==> src/rtl/i2c_write_burst.sv <==
// Claims the shared I2C master and issues one write: device address, a 1..2 byte
// register address (MSB first), then up to MAX_BYTES payload bytes from a valid/ready source.
module i2c_write_burst #(
    parameter int REG_ADDR_BYTES = 1,
    parameter int MAX_BYTES      = 16,
    parameter int CNT_W          = 5,
    parameter int TIMEOUT_CYCLES = 100000
) (
    input  logic                        clk,
    input  logic                        reset,
    input  logic                        start,
    input  logic [6:0]                  dev_address,
    input  logic [8*REG_ADDR_BYTES-1:0] reg_address,
    input  logic [CNT_W-1:0]            byte_count,
    input  logic [7:0]                  data_in,
    input  logic                        data_in_valid,
    output logic                        data_in_ready,
    input  logic                        i2c_cmd_ready,
    input  logic                        i2c_data_out_ready,
    input  logic                        i2c_bus_busy,
    input  logic                        i2c_bus_control,
    input  logic                        i2c_bus_active,
    input  logic                        i2c_missed_ack,
    output logic [6:0]                  i2c_dev_address,
    output logic                        i2c_cmd_start,
    output logic                        i2c_cmd_write_multiple,
    output logic                        i2c_cmd_stop,
    output logic                        i2c_cmd_valid,
    output logic [7:0]                  i2c_data_out,
    output logic                        i2c_data_out_valid,
    output logic                        i2c_data_out_last,
    input  logic                        i2c_relinquish,
    output logic                        i2c_control,
    output logic                        busy,
    output logic                        done,
    output logic                        message_failure,
    output logic [3:0]                  state_out
);
    // valid/ready: a byte or command moves on a clock edge where valid & ready are both
    // high; once valid rises it holds, with stable data, until that edge. Ready never
    // feeds valid combinationally.

    localparam int RA_W  = 8 * REG_ADDR_BYTES;
    localparam int TMR_W = $clog2(TIMEOUT_CYCLES + 1);
    localparam logic [TMR_W-1:0] TMR_LOAD = TMR_W'(TIMEOUT_CYCLES);
    localparam logic [CNT_W-1:0] MAX_CNT  = CNT_W'(MAX_BYTES);
    localparam logic [1:0]       LAST_IDX = 2'(REG_ADDR_BYTES - 1);

    localparam logic [3:0] S_IDLE      = 4'd0;
    localparam logic [3:0] S_WAIT_BUS  = 4'd1;
    localparam logic [3:0] S_CMD       = 4'd2;
    localparam logic [3:0] S_ADDR      = 4'd3;
    localparam logic [3:0] S_DATA      = 4'd4;
    localparam logic [3:0] S_WAIT_FREE = 4'd5;
    localparam logic [3:0] S_DONE      = 4'd6;
    localparam logic [3:0] S_FAIL      = 4'd7;

    logic [3:0]       state_q, state_d;
    logic [6:0]       dev_q, dev_d;
    logic [RA_W-1:0]  reg_q, reg_d;
    logic [CNT_W-1:0] cnt_q, cnt_d;
    logic [CNT_W-1:0] sent_q, sent_d;
    logic [1:0]       idx_q, idx_d;
    logic [7:0]       out_q, out_d;
    logic             out_valid_q, out_valid_d;
    logic             last_q, last_d;
    logic [TMR_W-1:0] tmr_q, tmr_d;

    logic waiting, fault, out_xfer, reload;

    function automatic logic [7:0] addr_byte_at(input logic [RA_W-1:0] ra, input logic [1:0] idx);
        logic [7:0] b;
        b = '0;
        for (int i = 0; i < REG_ADDR_BYTES; i++) begin
            if (idx == 2'(i)) b = ra[8*(REG_ADDR_BYTES-1-i) +: 8];
        end
        return b;
    endfunction

    always_comb begin
        waiting = (state_q == S_WAIT_BUS) || (state_q == S_CMD) || (state_q == S_ADDR) ||
                  (state_q == S_DATA) || (state_q == S_WAIT_FREE);
        fault    = waiting && (i2c_missed_ack || (tmr_q == '0));
        out_xfer = out_valid_q && i2c_data_out_ready;
        // The source byte is only taken when the transaction is not being torn down.
        data_in_ready = (state_q == S_DATA) && !out_valid_q && data_in_valid &&
                        (sent_q < cnt_q) && !i2c_relinquish && !fault;
    end

    always_comb begin
        state_d     = state_q;
        dev_d       = dev_q;
        reg_d       = reg_q;
        cnt_d       = cnt_q;
        sent_d      = sent_q;
        idx_d       = idx_q;
        out_d       = out_q;
        out_valid_d = out_valid_q;
        last_d      = last_q;
        reload      = 1'b0;

        case (state_q)
            S_IDLE: begin
                if (start && !i2c_relinquish) begin
                    state_d = S_WAIT_BUS;
                    dev_d   = dev_address;
                    reg_d   = reg_address;
                    cnt_d   = (byte_count > MAX_CNT) ? MAX_CNT : byte_count;
                    sent_d  = '0;
                    idx_d   = '0;
                end
            end
            S_WAIT_BUS: begin
                if (!i2c_bus_busy && !i2c_bus_active) state_d = S_CMD;
            end
            S_CMD: begin
                if (i2c_cmd_ready) begin
                    state_d     = S_ADDR;
                    idx_d       = '0;
                    out_valid_d = 1'b1;
                    out_d       = addr_byte_at(reg_q, 2'd0);
                    last_d      = (LAST_IDX == 2'd0) && (cnt_q == '0);
                end
            end
            S_ADDR: begin
                if (out_xfer) begin
                    reload = 1'b1;
                    if (idx_q == LAST_IDX) begin
                        out_valid_d = 1'b0;
                        state_d     = (cnt_q == '0) ? S_WAIT_FREE : S_DATA;
                    end else begin
                        idx_d  = idx_q + 2'd1;
                        out_d  = addr_byte_at(reg_q, idx_q + 2'd1);
                        last_d = ((idx_q + 2'd1) == LAST_IDX) && (cnt_q == '0);
                    end
                end
            end
            S_DATA: begin
                if (out_xfer) begin
                    reload      = 1'b1;
                    out_valid_d = 1'b0;
                    sent_d      = sent_q + CNT_W'(1);
                    if ((sent_q + CNT_W'(1)) == cnt_q) state_d = S_WAIT_FREE;
                end else if (data_in_ready) begin
                    out_valid_d = 1'b1;
                    out_d       = data_in;
                    last_d      = (sent_q + CNT_W'(1)) == cnt_q;
                end
            end
            S_WAIT_FREE: begin
                if (!i2c_bus_busy && !i2c_bus_control) state_d = S_DONE;
            end
            default: state_d = S_IDLE;
        endcase

        // Relinquish outranks a missed ack or timeout: leave silently.
        if (fault) state_d = S_FAIL;
        if (i2c_relinquish) state_d = S_IDLE;

        if ((state_d != S_ADDR) && (state_d != S_DATA)) out_valid_d = 1'b0;
        if (!out_valid_d) begin
            out_d  = '0;
            last_d = 1'b0;
        end

        if ((state_d == S_IDLE) || (state_d == S_DONE) || (state_d == S_FAIL)) begin
            tmr_d = '0;
        end else if ((state_d != state_q) || reload) begin
            tmr_d = TMR_LOAD;
        end else if (tmr_q != '0) begin
            tmr_d = tmr_q - TMR_W'(1);
        end else begin
            tmr_d = tmr_q;
        end
    end

    always_ff @(posedge clk or posedge reset) begin
        if (reset) begin
            state_q     <= S_IDLE;
            dev_q       <= '0;
            reg_q       <= '0;
            cnt_q       <= '0;
            sent_q      <= '0;
            idx_q       <= '0;
            out_q       <= '0;
            out_valid_q <= 1'b0;
            last_q      <= 1'b0;
            tmr_q       <= '0;
        end else begin
            state_q     <= state_d;
            dev_q       <= dev_d;
            reg_q       <= reg_d;
            cnt_q       <= cnt_d;
            sent_q      <= sent_d;
            idx_q       <= idx_d;
            out_q       <= out_d;
            out_valid_q <= out_valid_d;
            last_q      <= last_d;
            tmr_q       <= tmr_d;
        end
    end

    assign i2c_cmd_valid          = (state_q == S_CMD);
    assign i2c_cmd_start          = (state_q == S_CMD);
    assign i2c_cmd_write_multiple = (state_q == S_CMD);
    assign i2c_cmd_stop           = (state_q == S_CMD);
    assign i2c_dev_address        = (state_q == S_CMD) ? dev_q : 7'd0;
    assign i2c_data_out           = out_q;
    assign i2c_data_out_valid     = out_valid_q;
    assign i2c_data_out_last      = last_q;
    assign i2c_control            = waiting;
    assign busy                   = (state_q != S_IDLE);
    assign done                   = (state_q == S_DONE) || (state_q == S_FAIL);
    assign message_failure        = (state_q == S_FAIL);
    assign state_out              = state_q;

endmodule

==> config.mk <==
export PLATFORM = asap7
export DESIGN_NAME = i2c_write_burst
export DESIGN_NICKNAME = d
export VERILOG_FILES = /design/src/rtl/i2c_write_burst.sv
export SDC_FILE = /design/constraint.sdc
export NUM_CORES = 1
export LEC_CHECK = 0
export BUFFER_PORTS_ARGS = -buffer_cell BUFx2_ASAP7_75t_R
export CORE_MARGIN = 2
export CORE_UTILIZATION = 31
export CORNER = TC
export CTS_BUF_LIST = BUFx8_ASAP7_75t_R
export CTS_CLUSTER_DIAMETER = 20
export CTS_CLUSTER_SIZE = 30
export DETAILED_ROUTE_END_ITERATION = 12
export PLACE_DENSITY = 0.53
export SLEW_MARGIN = 20
export SYNTH_ARGS = -nofsm -noshare
export SYNTH_HDL_FRONTEND = slang
export SYNTH_SLANG_ARGS = --single-unit
==> constraint.sdc <==
# times in ps, capacitances in fF
create_clock -name clk -period 347 [get_ports clk]
set_input_delay 52.05 -clock clk [delete_from_list [all_inputs] [get_ports clk]]
set_output_delay 52.05 -clock clk [all_outputs]
set_load 0.5 [all_outputs]
Word level (Yosys, flattened, before mapping)
Index checks and enable logic that the tools add are counted.
W data, S select, Z words.
{"block": "word_totals", "word_cells": 131, "register_bits": 58}
{"block": "op_classes", "n_eq_ne": 24, "n_lt_le_gt_ge": 2, "reduce_logical": 43, "muxes": 49, "add_sub_neg": 3}
{"cell": "$mux W8", "n": 7}
{"cell": "$mux W17", "n": 3}
{"cell": "$mux W4", "n": 10}
{"cell": "$eq A4 B3 Y1 const B", "n": 6}
{"cell": "$pmux W4 S6", "n": 1}
{"cell": "$pmux W8 S3", "n": 1}
{"cell": "$logic_not A17 Y1", "n": 1}
{"cell": "$reduce_bool A17 Y1", "n": 1}
{"cell": "$sub A17 B1 Y17 const B", "n": 1}
{"cell": "$mux W1", "n": 15}
{"cell": "$mux W5", "n": 3}
{"cell": "$ne A3 B3 Y1 const B", "n": 5}
{"cell": "$logic_and A1 B1 Y1", "n": 12}
{"cell": "$ne A2 B2 Y1 const B", "n": 5}
{"cell": "$pmux W5 S2", "n": 1}
{"cell": "$logic_or A1 B1 Y1", "n": 9}
{"cell": "$eq A4 B2 Y1 const B", "n": 2}
{"cell": "$logic_not A4 Y1", "n": 2}
{"cell": "$mux W2", "n": 4}
{"cell": "$ne A4 B2 Y1 const B", "n": 2}
{"cell": "$mux W7", "n": 1}
{"cell": "$logic_not A1 Y1", "n": 6}
{"cell": "$pmux W1 S3", "n": 2}
{"cell": "$pmux W2 S3", "n": 1}
{"cell": "18 further kinds", "n": 20}

Longest topological paths before layout
Gate-level depths: netlist (run 1).
{"block": "depth", "depth_word": 14, "ltp_mapped": 10, "mapped_depth_nobuf": 8}

Worst setup path after synthesis (run 1)
Ideal clock, no wire load.
{"block": "synth_timing", "path_type": "reg2reg", "from": "register state_q[0] (netlist: state_out[0])", "to": "register tmr_q[12]", "arrival_time_ps": 349.2, "path_slack_ps": -21.9, "stages_incl_launch_ff": 9, "required_ps": 327.3, "path_cell_list": "DFFASRHQNx1 -> BUFx3 -> AND3x1 -> NAND2x1 -> OR3x1 -> AO21x1 -> AOI22x1 -> BUFx3 -> AND3x2"}
{"block": "synth_between", "elab_chain_len": 12, "elab_cells_between_ends": 34, "classes_between": "eq/ne (8); mux (14); reduce/logical (12)"}
{"element": "start, declared", "line_no": "58", "rtl": "logic [3:0] state_q, state_d;"}
{"element": "start signal, assigned", "line_no": "190", "rtl": "state_q <= state_d;"}
{"element": "$eq A4 B1 Y1 or $eq A4 B2 Y1 (tied branches)", "line_no": "81, 102"}
{"element": "$logic_or A1 B1 Y1 (3 in series)", "line_no": "81", "rtl": "waiting = (state_q == S_WAIT_BUS) || (state_q == S_CMD) || (state_q == S_ADDR) ||"}
{"element": "$logic_or A1 B1 Y1", "line_no": "82", "rtl": "(state_q == S_DATA) || (state_q == S_WAIT_FREE);"}
{"element": "$logic_and A1 B1 Y1", "line_no": "83", "rtl": "fault = waiting && (i2c_missed_ack || (tmr_q == '0));"}
{"element": "$mux W4", "line_no": "157", "rtl": "if (fault) state_d = S_FAIL;"}
{"element": "$mux W4", "line_no": "158", "rtl": "if (i2c_relinquish) state_d = S_IDLE;"}
{"element": "$ne A4 B4 Y1 (tied with other cells)", "line_no": "168", "rtl": "end else if ((state_d != state_q) || reload) begin"}
{"element": "$logic_or A1 B1 Y1, on equally long branches", "line_no": "168, 166"}
{"element": "$mux W17 or $logic_or A1 B1 Y1 (tied branches)", "line_no": "168, 166"}
{"element": "$mux W17 *", "line_no": "166", "rtl": "if ((state_d == S_IDLE) || (state_d == S_DONE) || (state_d == S_FAIL)) begin"}
{"element": "net tmr_d[12]", "line_no": "67", "rtl": "logic [TMR_W-1:0] tmr_q, tmr_d;"}
{"element": "end signal, assigned", "line_no": "199", "rtl": "tmr_q <= tmr_d;"}
{"element": "end, declared", "line_no": "67"}
Mark *: on every way through the listed nets, which the timed path passes. The rest lies on a longest branch.
A chain may end at the register's enable or synchronous reset.

Worst setup path in the final report (run 1)
{"block": "layout_timing", "from": "register state_q[1] (netlist: state_out[1])", "to": "output port data_in_ready"}
{"block": "layout_between", "elab_chain_len": 8, "elab_cells_between_ends": 16, "classes_between": "eq/ne (5); reduce/logical (11)"}
{"element": "$eq A4 B1 Y1 or $eq A4 B2 Y1 (tied branches)", "line_no": "81"}
{"element": "$logic_or A1 B1 Y1 (3 in series)", "line_no": "81"}
{"element": "$logic_or A1 B1 Y1", "line_no": "82"}
{"element": "$logic_and A1 B1 Y1", "line_no": "83"}
{"element": "$logic_not A1 Y1", "line_no": "87", "rtl": "(sent_q < cnt_q) && !i2c_relinquish && !fault;"}
{"element": "$logic_and A1 B1 Y1 *", "line_no": "87"}
{"element": "end, declared", "line_no": "17", "rtl": "output logic data_in_ready,"}
Every way passes the cells marked *; elsewhere a longest branch is shown, timed or not.

==> impl_results.md, run 1 <==
* Final hold vios at 0
* VDD IR max at 0.00419 V
* WP data arrival at 305 ps
* Primary FF master, synth: DFFASRHQNx1
* Number of max-cap violations at 0
* Die Wd at 17.0 µm
* Area Growth Syn to Fin at 35.1%
* Hold Crit Class: in2async
* Initial Util at 0.320
* Status: finished, violations left
* Total number of vias at 4,238
* GRT Total Usage at 0.0551
* Worst setup EP type: output pin
* Most common cell on crit path: BUFx3
* Asr flop ratio synth at 1.00
* Core area at 164 µm²
* Gpl congestion at 0.554
* Design Power at 0.00139 W
* Multi-input gate area at 27.8 µm²
* Routed vias/inst at 6.48
* Die H at 17.0 µm
* Die area at 289 µm²
* CTS H-tree lvls at 3
* Slowest stage delay, CP at 75 ps
* TritonCTS Buffers at 9
* Crit path cell chain: NAND3x2, AND4x1, AOI22x1, BUFx3, OA211x2, BUFx3
* Skew-Pair Late Insertion Delay at 53 ps
* First-iteration detailed-routing DRC count at 89
* Setup slack after layout at -9.78 ps
* F_max at 2.80 GHz
* Synthesized area per cell at 0.144 µm²
* Worst path slowest cell: DFFASRHQNx1
* Post-Syn Area at 52.3 µm²
* Antenna diode count at 0
* Leak pwr at 58.2 nW
* Worst reg2reg setup slack at -9 ps
* Cell variety after synth at 43
* Comb power frac at 0.631
* Total wire length at 1.31 mm
* Vias in the first global route at 3,892
* CTS Root Cell: BUFx8
* Share of cells above drive strength 1 at 0.491
* Clock power frac at 0.133
* DRT Pass-1 Iters at 4
* Clk buf depth at 2
* Core Rows at 47
* Max-slew headroom at 0.619
* FF+latch count, synth at 57
* Global route total overflow at 0
* Buf/Inv on CP at 2
* Non-Filler Instances at 654
* Critical path class: reg2out
* Pint at 0.000868 W
* Power density cells at 19,700 nW/µm²
* CTS hold repair buffers at 0
* CTS tree: built
* Global-route wire length before repair at 2.03 mm
* Final nets at 594
* Worst-path clk slew at 15 ps
* Post-synthesis sequential area ratio at 0.413
* Antenna Nets Post-Route at 0
* Final hold slack at 21.7 ps
* Worst-margin pin slew at 122 ps
* DPL Wire Length at 971 µm
* Critical Path Source Type: flop
* I/O pin cnt at 69
* Fin crit period at 357 ps
* Syn Inst Count at 364
* RSZ-0062 raised after global routing: true
* Design area at 70.7 µm²
* Sequential share of power at 0.236
* Post-placement cell count at 614
* Critical Path RT at 295 ps
* Sw Ratio at 0.376
* Largest net degree at the start of global routing at 34
* Fin. max-slew vios at 0
* Fin crit share at 1.03
* Avg WL per Cell at 2.01 µm
* Delay-heaviest family, CP: flip-flops
* Warning count from the yosys run at 1
* Final Skew at 2.90 ps
* Final Setup Violations at 27
* DRC violations left at 0
* Port Buffers at 67
* Violated checks: negative setup slack
* CP Max Fanout at 5
* Final-layout fill cell count at 848
* FF/Latch Area at 21.6 µm²
* Placed cell area at 65.6 µm²
* Clock sink count at 57
* Sw Pwr at 0.000523 W
[routing by layer]
| layer | GRT usage | routed length [µm] | up-vias |
|---|---|---|---|
| M1 | - | - | 1598 |
| M2 | 0.115 | 485 | 2376 |
| M3 | 0.108 | 626 | 175 |
| M4 | 0.0147 | 82 | 87 |
| M5 | 0.0317 | 117 | 2 |
| M6 | 0 | 0 | 0 |
| M7 | 0 | 0 | - |
[cell usage in the layout (no fill, tap or decap), types with 4 or more instances in the layout]
cell	count
DFFASRHQNx1	57
OR4x1	4
AND3x1	11
OR2x2	9
BUFx3	79
AO21x1	12
BUFx2	55
AND4x1	15
TIEHIx1	57
AOI21x1	6
AO222x2	9
BUFx8	11
AND2x2	16
AND3x2	7
NOR2x1	15
XOR2x2	4
AO21x2	4
INVx1	39
OR3x1	21
BUFx6f	6
OAI21x1	5
XNOR2x2	14
NAND2x1	20
OA211x2	9
OA21x2	30
INVx4	4
[power by group through the flow]
stage,clock network [W],registers (W),logic [W]
finish,0.000185,0.000329,0.000877
global route,0.000196,0.000334,0.000915
CTS,0.000188,0.000329,0.000850
detailed placement,0,0.000336,0.000774
global placement,0,0.000335,0.000769
floorplan,0,0.000330,0.000604
[area by class of cell]
| type | count | area share |
|---|---|---|
| tie cells | 58 | 0.0359 |
| clock inverters | 5 | 0.00392 |
| repair buffers | 141 | 0.168 |
| well taps | 94 | 0.0388 |
| inverters | 41 | 0.0276 |
| flip-flops and latches | 57 | 0.306 |
| clock buffers | 11 | 0.0272 |
| multi-input cells | 247 | 0.393 |
[cell usage after synthesis (6+ instances only)]
cell type,count,area (µm²)
DFFASRHQNx1,57,21.6
INVx1,38,1.66
OA21x2,30,3.06
NAND2x1,22,1.92
OR3x1,22,1.92
AND2x2,16,1.40
AND4x1,16,1.63
NOR2x1,15,1.31
AO21x1,14,1.22
XNOR2x2,14,2.25
AND3x1,12,1.05
BUFx2,11,0.802
AO222x2,9,1.57
OA211x2,9,1.05
OR2x2,9,0.787
AND3x2,6,0.612
AOI21x1,6,0.700
[stage by stage]
stage / utilization / setup slack, ps / setup TNS [ps]
floorplan: - / -14.9 / -180
global placement: 0.400 / -7.99 / -166
detailed placement: 0.400 / -12.5 / -217
CTS: 0.427 / -15.8 / -141
global route: 0.432 / -21.3 / -438
finish: 0.432 / -9.78 / -169
[worst paths after layout]
check | from | depth (start not counted) | to
setup / recovery | state_out[1]$_DFF_PP0_ | 6 | data_in_ready
hold / removal | reset | 2 | dev_q[4]$_DFFE_PP0P_
setup reg to reg | sent_q[0]$_DFFE_PP0P_ | 9 | tmr_q[14]$_DFF_PP0_
hold reg to reg | dev_q[6]$_DFFE_PP0P_ | 2 | dev_q[6]$_DFFE_PP0P_
max in group asynchronous | reset | 3 | sent_q[3]$_DFFE_PP0P_
min in group clk | dev_address[1] | 2 | dev_q[1]$_DFFE_PP0P_
[logic make-up (layout without fill, tap and decap cells)]
logic type,Yosys count,count (layout),share of synthesized area
buffers and inverters,60,198,0.0688
other,2,58,0.00167
xor gates and xnor gates,21,21,0.0652
DFF,57,57,0.413
and+or+nand+nor,138,139,0.259
adders and majority gates,1,1,0.00251
AOI/OAI and AO/OA,85,86,0.190
[state kept, by name, summed over array words and instances, names as in the netlist]
name	cells
i2c_data_out_valid	1
idx_q	2
reg_q	8
i2c_data_out_last	1
i2c_data_out	8
state_out	3
dev_q	7
sent_q	5
tmr_q	17
cnt_q	5
[repair_timing]
action,4_1_cts,5_1_grt
pin swaps,10,13
endpoints found under the setup margin,39,38
cloned,3,1
resized for setup,14,15
setup buffers,15,6
Note: power is estimated with default switching activity, not from simulation.
==> inputs of run 2 (changes only) <==
--- a/config.mk
+++ b/config.mk
@@ -13,7 +13,7 @@
 export CTS_CLUSTER_DIAMETER = 20
 export CTS_CLUSTER_SIZE = 30
 export DETAILED_ROUTE_END_ITERATION = 12
-export PLACE_DENSITY = 0.53
+export PLACE_DENSITY = 0.51
 export SLEW_MARGIN = 20
 export SYNTH_ARGS = -nofsm -noshare
 export SYNTH_HDL_FRONTEND = slang
==> constraint.sdc (replaced) <==
# times in ps, capacitances in fF
create_clock -name clk -period 410 [get_ports clk]
set_input_delay 61.5 -clock clk [delete_from_list [all_inputs] [get_ports clk]]
set_output_delay 61.5 -clock clk [all_outputs]
set_load 0.5 [all_outputs]
==> run 2 against run 1 <==
  * The flow now finishes without violations
  * Clock skew fell by 0.37 ps
  * Cell count fell by 9.5%
  * Worst hold slack improved by 10 ps
  * Non-clock buffer count fell by 60
  * Critical path type unchanged
  * Largest power group unchanged
==> impl_results.md, run 2 (synthesis gave the netlist of run 1 again) <==
* Status: complete, no violations
* Core Rows at 47 (unchanged)
* Critical Path RT at 349 ps (+54 ps)
* CTS Root Cell: BUFx8
* First-iteration detailed-routing DRC count at 136 (+53%)
* Worst-margin pin slew at 181 ps (+59.4 ps)
* Post-placement cell count at 575 (-6.4%)
* Total number of vias at 3,903 (-7.9%)
* Die Wd at 17.0 µm (unchanged)
* Fin. max-slew vios at 0 (unchanged)
* Skew-Pair Late Insertion Delay at 53 ps (about the same)
* VDD IR max at 0.00321 V (-23%)
* Final Setup Violations at 0 (-100%)
* Worst path slowest cell: DFFASRHQNx1
* Initial Util at 0.320 (unchanged)
* Post-CTS setup buffers at 0 (-15)
* Final core occ at 0.392 (-0.0402)
* CP Max Fanout at 7 (+2)
* Core area at 164 µm² (unchanged)
* Final hold vios at 0 (unchanged)
* DRT Pass-1 Iters at 4 (unchanged)
* CTS tree: built
* Hold Crit Class: in2reg
* Buf/Inv on CP at 2 (unchanged)
* Port Buffers at 67 (unchanged)
* Max-slew headroom at 0.434 (-0.185)
* Area Growth Syn to Fin at 22.5%
* Critical Path Source Type: flop
* Max reg flops at 17 (unchanged)
* Leak pwr at 46.9 nW (-19%)
* Slowest stage delay, CP at 69 ps (-7 ps)
* RSZ-0062 raised after global routing: false
* Die H at 17.0 µm (unchanged)
* Global route total overflow at 0 (unchanged)
* Largest net degree at the start of global routing at 58 (+71%)
* Clk buf depth at 2 (unchanged)
* FF/Latch Area at 21.6 µm² (unchanged)
* Non-Filler Instances at 592 (-9.5%)
* Final Skew at 2.54 ps (-0.365 ps)
* Setup slack after layout at 12.9 ps (+22.6 ps)
* Number of max-cap violations at 0 (unchanged)
* Die area at 289 µm² (unchanged)
* F_max at 2.52 GHz
* Fin crit share at 0.969
* Avg WL per Cell at 2.06 µm (+2.6%)
* Worst-path clk slew at 14 ps (about the same)
* Delay-heaviest family, CP: simple AND/OR/NAND/NOR gates
* DPL Wire Length at 911 µm (-6.2%)
* Total wire length at 1.22 mm (-7.1%)
* DRC violations left at 0 (unchanged)
* Gpl congestion at 0.538 (-2.8%)
* Global-route wire length before repair at 1.91 mm (-5.8%)
* Worst R2R Path Depth at 9 (unchanged)
* Fin crit period at 397 ps
* Multi-input gate area at 27.0 µm² (-2.6%)
* Final-layout fill cell count at 849 (+0.12%)
* Hold path depth at 2
* Critical path class: reg2out
* Total negative slack at 0 ps (+169 ps)
* TritonCTS Buffers at 9 (unchanged)
* Gates resized, CTS repair at 0 (-14)
* Final nets at 532 (-10%)
* CTS hold repair buffers at 0 (unchanged)
* Pre-CTS setup slack at 22.6 ps (+35.1 ps)
* Vias in the first global route at 3,610 (-7.2%)
* Share of cells above drive strength 1 at 0.414 (-0.0774)
* GRT Total Usage at 0.0525 (-0.00257)
* Commonest non-fill, non-tap cell in the layout: BUFx2
* Power density cells at 16,000 nW/µm² (-19%)
* Antenna Nets Post-Route at 0 (unchanged)
* WP data arrival at 336 ps (+31 ps)
* I/O pin cnt at 69 (unchanged)
* Crit path cell chain: AND4x2, AND4x1, AOI22x1, BUFx3, OA211x2, BUFx2
* CTS H-tree lvls at 3 (unchanged)
* Clock sink count at 57 (unchanged)
* Reg with most FFs: tmr_q
* Routed vias/inst at 6.59 (+1.7%)
* Antenna diode count at 0 (unchanged)
* CP Depth at 6 (unchanged)
* Commonest cells after routing, fill and taps aside: BUFx2, DFFASRHQNx1, TIEHIx1
* Worst setup EP type: output pin
==> run 2: path summary, 6_finish.rpt <==
path / from / endpoint / slack (ps)
max: tmr_q[1]$_DFF_PP0_ / data_in_ready / 13
min: dev_address[4] / dev_q[4]$_DFFE_PP0P_ / 32
max reg2reg: state_out[0]$_DFF_PP0_ / tmr_q[13]$_DFF_PP0_ / 17
min reg2reg: reg_q[6]$_DFFE_PP0P_ / reg_q[6]$_DFFE_PP0P_ / 72
max in group asynchronous: reset / tmr_q[13]$_DFF_PP0_ / 321
min in group asynchronous: reset / state_out[0]$_DFF_PP0_ / 47
==> run 2: cell type report <==
type	instances	area share
Clock buffer	10	0.0273
Sequential cell	57	0.337
Clock inverter	6	0.00614
Tap cell	94	0.0427
Inverter	41	0.0305
Tie cell	58	0.0396
Multi-Input combinational cell	245	0.422
Timing Repair Buffer	81	0.0953
==> run 2: report_power, final <==
part	internal, W	switching, W	total [W]
Combinational	0.000297	0.000288	0.000584
Sequential	0.000234	0.0000526	0.000286
Clock	0.0000869	0.0000669	0.000154
==> run 2: metrics by stage <==
stage,hold WS (ps),instance area [µm²],total power [W]
3_5_place_dp,72.6,61.9,0.000874
5_1_grt,27.9,64.1,0.00107
4_1_cts,29.1,64.0,0.00103
3_3_place_gp,72.3,61.9,0.000871
6_report,31.7,64.1,0.00102
2_1_floorplan,68.7,54.8,0.000788
==> run 2: routing by layer <==
metal  global-route usage  vias to the layer above  wire length [µm]  share of wire
M5                 0.0211                        2                62          0.051
M3                 0.0919                      168               540           0.44
M1                      -                     1469                 -              -
M7                      0                        -                 0              0
M2                  0.125                     2213               524           0.43
M4                 0.0213                       51                92          0.075
M6                      0                        0                 0              0
==> run 2: worst register-to-register path: stages, from the launching register on <==
cell and delay [ps]:
DFFASRHQNx1 72, BUFx3 39, INVx1 34, AND3x1 54, OAI21x1 21, AND4x1 32, AO21x1 33, AOI22x1 16
BUFx3 35, AND3x2 39
==> inputs of run 3 (changes only) <==
--- a/config.mk
+++ b/config.mk
@@ -14,6 +14,7 @@
 export CTS_CLUSTER_SIZE = 30
 export DETAILED_ROUTE_END_ITERATION = 12
 export PLACE_DENSITY = 0.51
+export RECOVER_POWER = 25
 export SLEW_MARGIN = 20
 export SYNTH_ARGS = -nofsm -noshare
 export SYNTH_HDL_FRONTEND = slang
==> run 3 against run 2 <==
  * The flow now finishes with violations (max-capacitance violations, max-slew violations)
  * Sequential power is essentially flat
  * Setup slack did not move
  * Core utilization about the same
  * Cell count stayed put
  * Combinational power about the same
  * Final area is essentially flat
  * Clock power about the same
  * Via count stayed put
  * Critical path depth unchanged
  * Global-route usage is the same
  * Non-clock buffer count did not move
  * Sequential share of layout area is essentially flat
  * Largest power group unchanged
==> impl_results.md, run 3 (synthesis gave the netlist of run 1 again) <==
* Status: finished, violations left
* Violated checks: max-capacitance violations, max-slew violations
* Design Power at 0.00102 W (about the same)
* Routed vias/inst at 6.59 (unchanged)
* Critical Path Source Type: flop
* CTS tree: built
* Total negative slack at 0 ps (unchanged)
* Comb power frac at 0.570 (about the same)
* Skew-Pair Late Insertion Delay at 53 ps (about the same)
* Core area at 164 µm² (unchanged)
* Gpl congestion at 0.538 (unchanged)
* Reg with most FFs: tmr_q
* RSZ-0062 raised after global routing: false
* VDD IR max at 0.00321 V (about the same)
* DPL Wire Length at 911 µm (unchanged)
* Worst setup EP type: output pin
* Die area at 289 µm² (unchanged)
* Delay-heaviest family, CP: simple AND/OR/NAND/NOR gates
* Antenna diode count at 0 (unchanged)
* Max-slew headroom at -0.544 (-0.977)
* Leak pwr at 46.9 nW (-0.11%)
* Sequential share of power at 0.280 (about the same)
* Vias in the first global route at 3,610 (unchanged)
* First-iteration detailed-routing DRC count at 136 (unchanged)
* Pre-CTS setup slack at 22.6 ps (unchanged)
* I/O pin cnt at 69 (unchanged)
* Fin. max-slew vios at 58 (+58)
* Buf/Inv on CP at 2 (unchanged)
* Commonest non-fill, non-tap cell in the layout: BUFx2
* Critical Path RT at 349 ps (about the same)
* Clock sink count at 57 (unchanged)
* Sw Ratio at 0.397 (about the same)
* Non-Filler Instances at 592 (unchanged)
* Final hold vios at 0 (unchanged)
* Die H at 17.0 µm (unchanged)
* Hold Crit Class: in2reg
* WP data arrival at 336 ps (about the same)
* Crit path cell chain: AND4x2, AND4x1, AOI22x1, BUFx3, OA211x2, BUFx2
* Final Setup Violations at 0 (unchanged)
* Post-placement cell count at 575 (unchanged)
* Fin crit period at 397 ps (unchanged)
* Die Wd at 17.0 µm (unchanged)
* Initial Util at 0.320 (unchanged)
* Avg WL per Cell at 2.06 µm (unchanged)
* Number of max-cap violations at 1 (+1)
* GRT Total Usage at 0.0525 (unchanged)
* CTS Root Cell: BUFx8
* Final hold slack at 31.7 ps (unchanged)
* Total wire length at 1.22 mm (unchanged)
* DRT Pass-1 Iters at 4 (unchanged)
* Pint at 0.000617 W (about the same)
* Global-route wire length before repair at 1.91 mm (unchanged)
* Post-CTS setup buffers at 0 (unchanged)
* Worst-margin pin slew at 494 ps (+313 ps)
* Sw Pwr at 0.000407 W (about the same)
* Largest net degree at the start of global routing at 58 (unchanged)
* Area Growth Syn to Fin at 22.5% (about the same)
* Core Rows at 47 (unchanged)
* Critical path class: reg2out
* Total number of vias at 3,903 (unchanged)
* Worst-path clk slew at 14 ps (about the same)
* Fin crit share at 0.969 (unchanged)
* DRC violations left at 0 (unchanged)
* Antenna Nets Post-Route at 0 (unchanged)
* Power density cells at 16,000 nW/µm² (about the same)
* F_max at 2.52 GHz (unchanged)
* Max reg flops at 17 (unchanged)
* Setup slack after layout at 12.9 ps (unchanged)
* CTS H-tree lvls at 3 (unchanged)
* Clk buf depth at 2 (unchanged)
* Worst path slowest cell: DFFASRHQNx1
* CTS hold repair buffers at 0 (unchanged)
* Share of cells above drive strength 1 at 0.412 (-0.00201)
* CP Max Fanout at 7 (unchanged)
* Clock power frac at 0.150 (about the same)
* Final nets at 532 (unchanged)
* Port Buffers at 67 (unchanged)
* Gates resized, CTS repair at 0 (unchanged)
* Final-layout fill cell count at 850 (+0.12%)
* Slowest stage delay, CP at 69 ps (about the same)
* Global route total overflow at 0 (unchanged)
* Final Skew at 2.54 ps (unchanged)
* TritonCTS Buffers at 9 (unchanged)
* Commonest cells after routing, fill and taps aside: BUFx2, DFFASRHQNx1, TIEHIx1
## run 3: changes by cell type in the layout (fill, tap and decap cells not counted)
cell / change
INVx1: +1
INVx3: -1
## run 3: power groups by stage
stage,registers [W],clock network (W),logic (W)
after floorplan,0.000279,0,0.000509
after global placement,0.000290,0,0.000581
after detailed placement,0.000289,0,0.000585
after CTS,0.000287,0.000157,0.000588
after global routing,0.000291,0.000163,0.000616
final,0.000286,0.000154,0.000584
## run 3: area by class of cell
type | instances | area, µm² | area share
Clock buffer | 10 | 1.75 | 0.0273
Clock inverter | 6 | 0.394 | 0.00614
Inverter | 41 | 1.92 | 0.0300
Multi-Input combinational cell | 245 | 27.0 | 0.422
Sequential cell | 57 | 21.6 | 0.337
Tap cell | 94 | 2.74 | 0.0428
Tie cell | 58 | 2.54 | 0.0396
Timing Repair Buffer | 81 | 6.11 | 0.0953
## run 3: stage by stage
stage / util / area, µm²
floorplan: - / 54.8
global placement: 0.378 / 61.9
detailed placement: 0.378 / 61.9
CTS: 0.391 / 64.0
global route: 0.391 / 64.1
finish: 0.391 / 64.1
## run 3: per-layer routing
layer	global-route usage	routed length, µm	vias to the layer above
M6	0	0	0
M2	0.125	524	2213
M4	0.0213	92	51
M3	0.0919	540	168
M1	-	-	1469
M7	0	0	-
M5	0.0211	62	2
## run 3: path summary, 6_finish.rpt
| path | slack [ps] | end | startpoint | cells past startpoint |
|---|---|---|---|---|
| max | 13 | data_in_ready | tmr_q[1]$_DFF_PP0_ | 6 |
| min | 32 | dev_q[4]$_DFFE_PP0P_ | dev_address[4] | 2 |
| max reg2reg | 17 | tmr_q[13]$_DFF_PP0_ | state_out[0]$_DFF_PP0_ | 9 |
| min reg2reg | 72 | reg_q[6]$_DFFE_PP0P_ | reg_q[6]$_DFFE_PP0P_ | 2 |
| max in group asynchronous | 194 | tmr_q[13]$_DFF_PP0_ | reset | 2 |
| min in group asynchronous | 142 | state_out[0]$_DFF_PP0_ | reset | 2 |
## run 3: worst reg2reg max path, delay by kind of cell (launching register included)
kind / cells / stage delay, ps
buffers and inverters: 3 / 108
and+or+nand+nor: 3 / 125
DFF: 1 / 72
AOI/OAI and AO/OA: 3 / 70
